<file path="src/rtl/serial_subtract_ctrl.sv">
// Bit-serial a - b controller: one full-subtract cell (two half subtractors) walked LSB first.
// Define SERIAL_SUB_OVF_EN to register the signed overflow flag alongside diff.
module serial_subtract_ctrl #(
    parameter int WIDTH = 8
) (
    input  logic             clk,
    input  logic             rst,
    input  logic             start,
    input  logic [WIDTH-1:0] a,
    input  logic [WIDTH-1:0] b,
    output logic             busy,
    output logic             done,
    output logic [WIDTH-1:0] diff,
    output logic             borrow_out,
    output logic             overflow
);
    localparam int CW = (WIDTH > 1) ? $clog2(WIDTH) : 1;
    localparam logic [CW-1:0] LAST = CW'(WIDTH - 1);

    typedef enum logic [1:0] {
        IDLE  = 2'd0,
        SHIFT = 2'd1,
        DONE  = 2'd2
    } state_t;

    state_t           state, state_nxt;
    logic [WIDTH-1:0] a_sh, b_sh, res;
    logic [CW-1:0]    cnt;
    logic             brw;
    logic             last, load;

    // half subtractor 1: a_bit - b_bit
    logic d1, bo1;
    assign d1  = a_sh[0] ^ b_sh[0];
    assign bo1 = ~a_sh[0] & b_sh[0];

    // half subtractor 2: d1 - borrow
    logic d2, bo2;
    assign d2  = d1 ^ brw;
    assign bo2 = ~d1 & brw;

    assign last = (cnt == LAST);
    assign load = start && (state != SHIFT);
    assign busy = (state == SHIFT);
    assign done = (state == DONE);

    always_ff @(posedge clk) begin
        if (rst) state <= IDLE;
        else     state <= state_nxt;
    end

    always_comb begin
        state_nxt = state;
        unique case (state)
            IDLE:    if (start) state_nxt = SHIFT;
            SHIFT:   if (last)  state_nxt = DONE;
            DONE:    state_nxt = start ? SHIFT : IDLE;
            default: state_nxt = IDLE;
        endcase
    end

    always_ff @(posedge clk) begin
        if (rst) begin
            a_sh       <= '0;
            b_sh       <= '0;
            res        <= '0;
            cnt        <= '0;
            brw        <= 1'b0;
            diff       <= '0;
            borrow_out <= 1'b0;
        end else if (load) begin
            a_sh <= a;
            b_sh <= b;
            brw  <= 1'b0;
            cnt  <= '0;
        end else if (state == SHIFT) begin
            a_sh <= {1'b0, a_sh[WIDTH-1:1]};
            b_sh <= {1'b0, b_sh[WIDTH-1:1]};
            res  <= {d2, res[WIDTH-1:1]};
            brw  <= bo1 | bo2;
            if (last) begin
                diff       <= {d2, res[WIDTH-1:1]};
                borrow_out <= bo1 | bo2;
            end else begin
                cnt <= cnt + CW'(1);
            end
        end
    end

`ifdef SERIAL_SUB_OVF_EN
    // on the last bit the shift registers still hold the operand sign bits
    always_ff @(posedge clk) begin
        if (rst)
            overflow <= 1'b0;
        else if (state == SHIFT && last)
            overflow <= (a_sh[0] ^ b_sh[0]) & (d2 ^ a_sh[0]);
    end
`else
    assign overflow = 1'b0;
`endif

endmodule
</file>
<file path="config.mk">
export PLATFORM = ihp-sg13g2
export DESIGN_NAME = serial_subtract_ctrl
export DESIGN_NICKNAME = d
export VERILOG_FILES = /design/src/rtl/serial_subtract_ctrl.sv
export SDC_FILE = /design/constraint.sdc
export NUM_CORES = 1
export LEC_CHECK = 0
export BUFFER_PORTS_ARGS = -buffer_cell sg13g2_buf_2
export CAP_MARGIN = 5
export CORE_MARGIN = 20
export CORE_UTILIZATION = 60
export DETAILED_ROUTE_END_ITERATION = 16
export PLACE_DENSITY = 0.85
export SLEW_MARGIN = 0
export SYNTH_ARGS = -nofsm -noshare
export SYNTH_HDL_FRONTEND = slang
export SYNTH_SLANG_ARGS = --single-unit
</file>
<file path="constraint.sdc">
create_clock -name clk -period 2.4 [get_ports clk]
set_clock_uncertainty 0.15 [all_clocks]
set_input_delay 0.24 -clock clk [delete_from_list [all_inputs] [get_ports clk]]
set_output_delay 0.24 -clock clk [all_outputs]
set_load 0.03 [all_outputs]
</file>
==> flow_metrics.py, run 1 <==
metrics = {
    "status": {
        "status": "completed",
    },
    "sta": {
        "slew_viol_final": 0,
        "timing.final.ws_setup_ps": 899,
        "drv_fanout": 0,
        "slew_headroom_pct": 91.8,
        "timing.final.crit_share_pct": 62.5,
        "totalNegativeSetupSlack_ps": 0,
        "clock.fmax_mhz": 666,
        "worstMarginPinSlew_ps": 205,
        "finalSetupViolCount": 0,
        "finalHoldViolCount": 0,
        "rsz0062_at_grt": "no",
        "period_needed_ps": 1500,
    },
    "drt": {
        "drt_wl_total_mm": 5.15,
        "vias": 1377,
        "metal3WireLength_mm": 2.26,
        "vias_per_cell": 5.03,
        "wl_per_cell_um": 18.8,
        "ant_nets": 0,
        "drt_iter0_markers": 48,
        "drcViolationCount": 0,
        "wl_metal4_um": 23,
        "drt-metal2-wl_mm": 2.87,
        "first_pass_iters": 4,
    },
    "finish": {
        "layout.nets": 293,
        "layout_common_cells": "dfrbpq_1, tiehi, nand2_1",
        "instances_no_fill": 274,
        "fin_util_pct": 74.4,
        "drive_gt1_share_pct": 15.0,
        "fill_cells": 247,
        "area_delta_synth_final_pct": 18.3,
        "antenna_cells": 0,
    },
    "critical_path": {
        "worstPathCellList": "nand2b_2, inv_4, buf_1, buf_1, buf_2",
        "path_class": "register to output pin",
        "end_kind": "output pin",
        "crit_arrival_ps": 1110,
        "crit_start": "state[1]$_SDFFE_PP0P_",
        "crit_end": "busy",
        "cp_max_fo": 8,
        "critical_path.max_stage_delay_ps": 190,
        "reg2reg_depth": 6,
        "crit_required_ps": 2010,
        "critPathLaunchType": "register",
        "crit_family": "buffers and inverters",
        "reg2reg_from": "state[1]$_SDFFE_PP0P_",
        "cpMostUsedCell": "buf_1",
        "cp_slowest_cell": "buf_1",
        "worstReg2RegEnd": "a_sh[4]$_SDFFE_PP0P_",
        "r2r_slack_ps": 1100,
        "crit_cells": 5,
        "crit_buf_inv": 4,
    },
    "floorplanning": {
        "fp.dieW_um": 115,
        "placementRows": 19,
        "ios": 31,
        "tap_cells": 0,
        "coreArea_um2": 5340,
        "die-area_um2": 13200,
        "initial_core_util_pct": 62.9,
        "die_h_um": 115,
    },
    "clock_network": {
        "clk-insertion-delay-late_ps": 220,
        "clockBufferDepth": 2,
        "cts_root_buf": "buf_4",
        "htreeDepth": 3,
        "postCtsSetupBuffers": 0,
        "hold_buffers": 0,
        "cts_tree": "done",
        "cts_inserted_buffers": 9,
        "clkTransAtPathRegs_ps": 40,
        "ctsResizeCount": 0,
        "clock-sinks": 38,
    },
    "run": {
        "drv_cap": 0,
    },
    "synthesis": {
        "netlist_instances": 194,
        "ys_types": 25,
        "synthesis.area_um2": 3360,
        "seq_area_frac_synth_pct": 55.4,
        "ys.flop_type": "dfrbpq_1",
        "ys_warn_count": 1,
        "synth_seq_cells": 38,
        "synth.avg_cell_area_um2": 17.3,
    },
    "placed_design": {
        "dp.cells": 263,
        "dp_slack_ps": 1010,
        "gp_congestion": 0.503,
        "dp_hpwl_mm": 4.08,
        "io_buffers": 29,
    },
    "grt": {
        "grt_start_max_net_pins": 9,
        "grt_pass1_vias": 1441,
        "grt_pass1_wl_mm": 8.40,
        "track_usage_pct": 5.88,
        "grt_overflow": 0,
        "antenna_found_initial": 0,
    },
    "pwr": {
        "ir_drop_v": 0.00236,
        "power.density_nw_per_um2": 321,
        "power_leakage_nw": 103,
    },
    "hold_path": {
        "holdCritPathClass": "input port to register",
    },
}
[cells by family after synthesis]
| kind of cell | count (synthesis) | synth area share (%) |
|---|---|---|
| AND/OR/NAND/NOR | 96 | 22.5 |
| multiplexers | 14 | 7.56 |
| buffers and inverters | 16 | 5.89 |
| other | 2 | 0.432 |
| XOR/XNOR | 2 | 0.864 |
| AO/OA/AOI/OAI | 26 | 7.29 |
| flip-flops | 38 | 55.4 |
[power by group]
group,switching (mW),internal [mW],total [mW]
clock,0.136,0.140,0.276
combinational,0.0539,0.0430,0.0969
sequential,0.0114,0.889,0.901
[cell type report]
class                      instances  area, um2  area share (%)
multi-input combinational        138       1280            32.3
timing repair buffer              46        386            9.73
clock inverter                     2       10.9           0.274
sequential                        38       1860            46.8
inverter                           2       16.3           0.411
clock buffer                       9        131            3.29
tie                               39        283            7.12
[registers in the layout, indices dropped and copies added (netlist names)]
signal and flops:
a_sh 8, b_sh 8, state 2, cnt 3, borrow_out 1, diff 8, brw 1, res 7
[metrics by stage]
step	total power, mW	cell area (um2)	hold WS, ps
4_1_cts	1.28	3970	33.8
6_report	1.27	3970	38.7
3_3_place_gp	1.00	3830	129
3_5_place_dp	1.01	3830	142
5_1_grt	1.32	3970	26.5
2_1_floorplan	0.988	3630	123
[routing by layer]
layer	vias up	GRT usage, %	part of all wire (%)
Metal4	0	0	0.45
Metal2	582	15.3	56
Metal1	787	-	-
Metal5	-	0	0
Metal3	8	9.05	44
[cell usage after synthesis, types with 2 or more instances]
library cell | n | area (um2)
dfrbpq_1 | 38 | 1860
nand2_1 | 34 | 247
nor2_1 | 33 | 240
a21oi_1 | 21 | 191
nor3_1 | 17 | 154
mux2_1 | 14 | 254
buf_1 | 5 | 36.3
buf_2 | 4 | 36.3
buf_8 | 4 | 94.3
nor2b_1 | 4 | 36.3
a22oi_1 | 3 | 32.5
nand2b_1 | 3 | 27.2
xnor2_1 | 2 | 29.0
[worst min-delay path by stage]
stage / startpoint / end / cells after the start
5_1_grt: rst / a_sh[0]$_SDFFE_PP0P_ / 2
3_3_place_gp: res[1]$_SDFFE_PP0P_ / diff[0]$_SDFFE_PP0P_ / 2
3_5_place_dp: diff[2]$_SDFFE_PP0P_ / diff[2]$_SDFFE_PP0P_ / 2
2_1_floorplan: res[1]$_SDFFE_PP0P_ / diff[0]$_SDFFE_PP0P_ / 2
6_report: rst / a_sh[0]$_SDFFE_PP0P_ / 2
4_1_cts: rst / a_sh[0]$_SDFFE_PP0P_ / 2
Note: power is estimated with default switching activity, not from simulation.
==> run 2, diff against run 1 <==
- ABC_AREA: default -> 1
- CORE_UTILIZATION: 60 -> 56
- PLACE_DENSITY: 0.85 -> 0.79
- clock period: 2.4 -> 1.4 ns (I/O delays scaled with it)
==> flow_metrics.py, run 2 <==
metrics = {
    "finish": {
        "antenna_cells": 0,
        "seqCellArea_um2": 1860,
        "layout_common_cells": "nand2_1, nor2_1, dfrbpq_1, tiehi, buf_2",
        "multiInputGateArea_um2": 1400,
        "area_delta_synth_final_pct": 21.1,
        "instances_no_fill": 328,
        "reg.largest.list": "a_sh x8, b_sh x8, diff x8",
        "fill_cells": 301,
        "drive_gt1_share_pct": 16.2,
        "layout_commonest_cell": "nand2_1",
        "layout.nets": 347,
    },
    "sta": {
        "period_needed_ps": 1310,
        "slew_headroom_pct": 92.9,
        "worstMarginPinSlew_ps": 179,
        "finalHoldViolCount": 0,
        "drv_fanout": 0,
        "finalSetupViolCount": 0,
        "totalNegativeSetupSlack_ps": 0,
        "timing.final.crit_share_pct": 93.4,
        "whs_ps": 11.7,
        "slew_viol_final": 0,
        "clock.fmax_mhz": 765,
        "rsz0062_at_grt": "no",
        "timing.final.ws_setup_ps": 92.2,
    },
    "clock_network": {
        "cts_inserted_buffers": 9,
        "htreeDepth": 3,
        "clockBufferDepth": 2,
        "cts_root_buf": "buf_4",
        "clk-insertion-delay-late_ps": 220,
        "cts_tree": "done",
        "ctsResizeCount": 0,
        "clock-sinks": 38,
        "clkTransAtPathRegs_ps": 40,
    },
    "synthesis": {
        "yosys.area.top_type": "dfrbpq_1",
        "synthesis.area_um2": 3540,
        "netlist_instances": 239,
        "yosysTopAreaCellShare_pct": 52.6,
        "synth.avg_cell_area_um2": 14.8,
        "synthTopCellsByArea": "dfrbpq_1, nand2_1, nor2_1",
        "seq_area_frac_synth_pct": 52.6,
        "synth_most_common_cell": "nand2_1",
        "ys_types": 24,
        "ys_warn_count": 1,
        "synth_seq_cells": 38,
        "ys.flop_type": "dfrbpq_1",
        "yosys-top-cells-count": "nand2_1, nor2_1, dfrbpq_1, nand3_1, nor2b_1",
    },
    "floorplanning": {
        "die-area_um2": 14300,
        "fp.dieW_um": 119,
        "initial_core_util_pct": 59.1,
        "tap_cells": 0,
        "ios": 31,
        "placementRows": 20,
        "coreArea_um2": 5990,
        "die_h_um": 119,
    },
    "run": {
        "drv_cap": 0,
    },
    "critical_path": {
        "crit_arrival_ps": 1020,
        "critPathLaunchType": "register",
        "reg2reg_from": "state[1]$_SDFFE_PP0P_",
        "reg2reg_depth": 8,
        "crit_required_ps": 1110,
        "r2r_slack_ps": 260,
        "worstReg2RegEnd": "b_sh[0]$_SDFFE_PP0P_",
        "path_class": "register to output pin",
        "cp_max_fo": 7,
        "crit_end": "busy",
        "crit_start": "state[1]$_SDFFE_PP0P_",
        "end_kind": "output pin",
    },
    "pwr": {
        "ir_drop_v": 0.00742,
        "power_leakage_nw": 125,
        "power.density_nw_per_um2": 513,
    },
    "drt": {
        "vias_per_cell": 4.66,
        "drt_iter0_markers": 54,
        "wl_per_cell_um": 16.5,
        "drcViolationCount": 0,
        "ant_nets": 0,
        "first_pass_iters": 4,
        "vias": 1529,
        "drt_wl_total_mm": 5.42,
    },
    "placed_design": {
        "dp_slack_ps": 253,
        "dp.cells": 311,
        "dp_hpwl_mm": 4.32,
        "gp_congestion": 0.476,
        "io_buffers": 29,
    },
    "grt": {
        "grt_pass1_vias": 1581,
        "antenna_found_initial": 0,
        "grt_pass1_wl_mm": 9.10,
        "grt_overflow": 0,
        "track_usage_pct": 5.83,
        "grt_start_max_net_pins": 9,
    },
    "hold_path": {
        "holdCritPathClass": "input port to register",
    },
    "status": {
        "status": "completed",
    },
}
==> run 2: cell types whose count changed in the layout (fill, tap and decap cells not counted), moves of 5 or more <==
cell           previous run  this run
nand2_1                  34        55
nand3_1                   1        20
o21ai_1                   1         8
nor2b_1                   4        17
a21oi_1                  21        13
nor3_1                   17         1
inv_1                     3        18
nor2_1                   33        42
mux2_1                   14         0
nand2_2                   0         5
dlygate4sd3_1             0         5
==> run 2: what timing repair did <==
item | in CTS | in global routing
hold endpoints to repair | 5 | 1
setup buffers | 0 | 1
setup endpoints to repair | 0 | 1
hold buffers | 4 | 1
==> run 2: how the worst min path moves through the flow <==
stage	from	endpoint	slack (ps)	depth (start not counted)
floorplan	a[7]	a_sh[7]$_SDFFE_PP0P_	100	2
global placement	cnt[2]$_SDFFE_PP0P_	cnt[2]$_SDFFE_PP0P_	130	2
detailed placement	cnt[2]$_SDFFE_PP0P_	cnt[2]$_SDFFE_PP0P_	140	2
CTS	b[2]	b_sh[2]$_SDFFE_PP0P_	4	4
global route	b[2]	b_sh[2]$_SDFFE_PP0P_	2	4
finish	b[4]	b_sh[4]$_SDFFE_PP0P_	10	4
==> run 2: logic make-up (layout without fill, tap and decap cells) <==
kind of cell / after synthesis / after routing / share of synthesized area, %
AOI/OAI and AO/OA: 21 / 21 / 5.39
buffers and inverters: 30 / 82 / 7.44
DFF: 38 / 38 / 52.6
other: 2 / 39 / 0.410
and+or+nand+nor: 148 / 148 / 34.1
==> run 2: stage by stage <==
step	area, um2	util [%]	total power, mW
2_1_floorplan	3800	-	1.69
3_3_place_gp	4050	67.7	1.73
3_5_place_dp	4050	67.7	1.73
4_1_cts	4260	71.2	2.21
5_1_grt	4280	71.5	2.28
6_report	4280	71.5	2.20
==> run 2: report_power, final <==
group | switching [mW] | internal (mW)
Combinational | 0.105 | 0.0738
Clock | 0.232 | 0.239
Sequential | 0.0181 | 1.53
==> run 2: critical path, stage by stage (launching register included) <==
cell and delay (ps):
dfrbpq_1 190, inv_4 30, nand2_2 120, inv_8 50
buf_1 140, buf_2 140, buf_2 130
==> run 2: final cells by class <==
type / count / share of cell area [%]
clock buffer: 9 / 3.05
timing repair buffer: 52 / 11.1
inverter: 19 / 2.88
multi-input combinational: 169 / 32.6
clock inverter: 2 / 0.254
sequential: 38 / 43.5
tie: 39 / 6.61
==> run 2: metal layers <==
metal	routed length, um	up-vias	GRT usage, %
Metal2	3230	606	15.8
Metal1	-	912	-
Metal4	42	0	0
Metal3	2150	11	8.45
Metal5	0	-	0
==> run 3, diff against run 2 <==
- ABC_AREA: 1 -> default
- PLACE_DENSITY: 0.79 -> 0.8
==> flow_metrics.py, run 3 (synthesized netlist as in run 1, its figures left out) <==
metrics = {
    "grt": {
        "antenna_found_initial": 0,
        "grt_start_max_net_pins": 9,
        "grt_pass1_vias": 1507,
        "grt_overflow": 0,
        "track_usage_pct": 5.59,
        "grt_pass1_wl_mm": 8.63,
    },
    "critical_path": {
        "crit_buf_inv": 3,
        "crit_required_ps": 1110,
        "critPathLaunchType": "register",
        "critical_path.max_stage_delay_ps": 180,
        "crit_arrival_ps": 930,
        "crit_cells": 4,
        "worstPathCellList": "nand2b_2, inv_4, buf_1, buf_2",
        "path_class": "register to output pin",
        "cp_slowest_cell": "dfrbpq_1",
        "cp_max_fo": 8,
        "reg2reg_depth": 5,
        "end_kind": "output pin",
        "crit_family": "buffers and inverters",
    },
    "placed_design": {
        "io_buffers": 29,
        "dp_hpwl_mm": 4.04,
        "gp_congestion": 0.483,
        "dp.cells": 263,
    },
    "clock_network": {
        "ctsResizeCount": 0,
        "clk-insertion-delay-late_ps": 210,
        "clock-sinks": 38,
        "cts_root_buf": "buf_4",
        "clockBufferDepth": 2,
        "hold_buffers": 4,
        "cts_inserted_buffers": 9,
        "htreeDepth": 3,
        "cts_tree": "done",
        "postCtsSetupBuffers": 0,
        "clkTransAtPathRegs_ps": 40,
    },
    "hold_path": {
        "holdCritPathClass": "input port to register",
        "hold_depth": 4,
    },
    "floorplanning": {
        "coreArea_um2": 5550,
        "initial_core_util_pct": 60.5,
        "fp.dieW_um": 117,
        "tap_cells": 0,
        "ios": 31,
        "placementRows": 19,
        "die_h_um": 117,
        "die-area_um2": 13800,
    },
    "sta": {
        "clock.fmax_mhz": 818,
        "timing.final.crit_share_pct": 87.4,
        "slew_headroom_pct": 92.0,
        "finalSetupViolCount": 0,
        "finalHoldViolCount": 0,
        "slew_viol_final": 0,
        "drv_fanout": 0,
        "worstMarginPinSlew_ps": 201,
        "rsz0062_at_grt": "no",
        "totalNegativeSetupSlack_ps": 0,
        "period_needed_ps": 1220,
    },
    "drt": {
        "ant_nets": 0,
        "vias": 1375,
        "drcViolationCount": 0,
        "drt_wl_total_mm": 5.17,
        "drt_iter0_markers": 55,
        "wl_per_cell_um": 18.6,
        "vias_per_cell": 4.95,
        "first_pass_iters": 4,
    },
    "finish": {
        "reg.largest.list": "a_sh x8, b_sh x8, diff x8",
        "layout.nets": 297,
        "area_delta_synth_final_pct": 20.3,
        "seqCellArea_um2": 1860,
        "layout_common_cells": "dfrbpq_1, tiehi, nand2_1",
        "antenna_cells": 0,
        "drive_gt1_share_pct": 15.1,
        "instances_no_fill": 278,
        "fill_cells": 276,
        "multiInputGateArea_um2": 1280,
    },
    "pwr": {
        "power_leakage_nw": 110,
        "power.density_nw_per_um2": 541,
        "ir_drop_v": 0.00534,
    },
    "run": {
        "drv_cap": 0,
    },
    "status": {
        "status": "completed",
    },
}
run 3: cell types whose count changed in the layout (fill, tap and decap cells not counted), moves of 5 or more:
cell     change
a21oi_1      +8
inv_1       -15
mux2_1      +14
nand2_1     -21
nand2_2      -5
nand3_1     -19
nor2_1       -9
nor2b_1     -13
nor3_1      +16
o21ai_1      -7
run 3: routing by layer:
metal   track usage [%]  wire (um)  share of wire [%]
Metal2             14.1       2850                 55
Metal4            0.103         82                1.6
Metal5                0          0                  0
Metal3             8.81       2240                 43
run 3: worst paths after layout:
check / slack (ps) / from / endpoint
setup / recovery: 180 / state[1]$_SDFFE_PP0P_ / busy
hold / removal: 60 / b[4] / b_sh[4]$_SDFFE_PP0P_
setup reg to reg: 280 / cnt[2]$_SDFFE_PP0P_ / diff[7]$_SDFFE_PP0P_
hold reg to reg: 150 / borrow_out$_SDFFE_PP0P_ / borrow_out$_SDFFE_PP0P_
run 3: power by group:
part	internal, mW	switching, mW
registers	1.52	0.0194
clock network	0.240	0.230
logic	0.0807	0.0932
run 3: worst min-delay path, delay by kind of cell:
| kind | cells | cell delay (ps) |
|---|---|---|
| and+or+nand+nor | 2 | 100 |
| buffers and inverters | 1 | 60 |
| muxes | 1 | 100 |
run 3: cell type report:
type / count / share of cell area [%]
clock buffers: 9 / 3.23
clock inverters: 2 / 0.269
inverters: 2 / 0.404
multi-input cells: 138 / 31.8
flip-flops and latches: 38 / 46.1
tie cells: 39 / 7.00
repair buffers: 50 / 11.2
run 3: per-stage QoR:
step           util (%)  hold WS, ps  power (mW)  setup slack, ps  area (um2)
2_1_floorplan         -          117        1.69              489        3630
3_3_place_gp       69.1          137        1.72              309        3830
3_5_place_dp       69.1          140        1.73              293        3830
4_1_cts            72.8         44.9        2.21              152        4040
5_1_grt            72.8         55.0        2.26             79.2        4040
6_report           72.8         61.9        2.19              177        4040
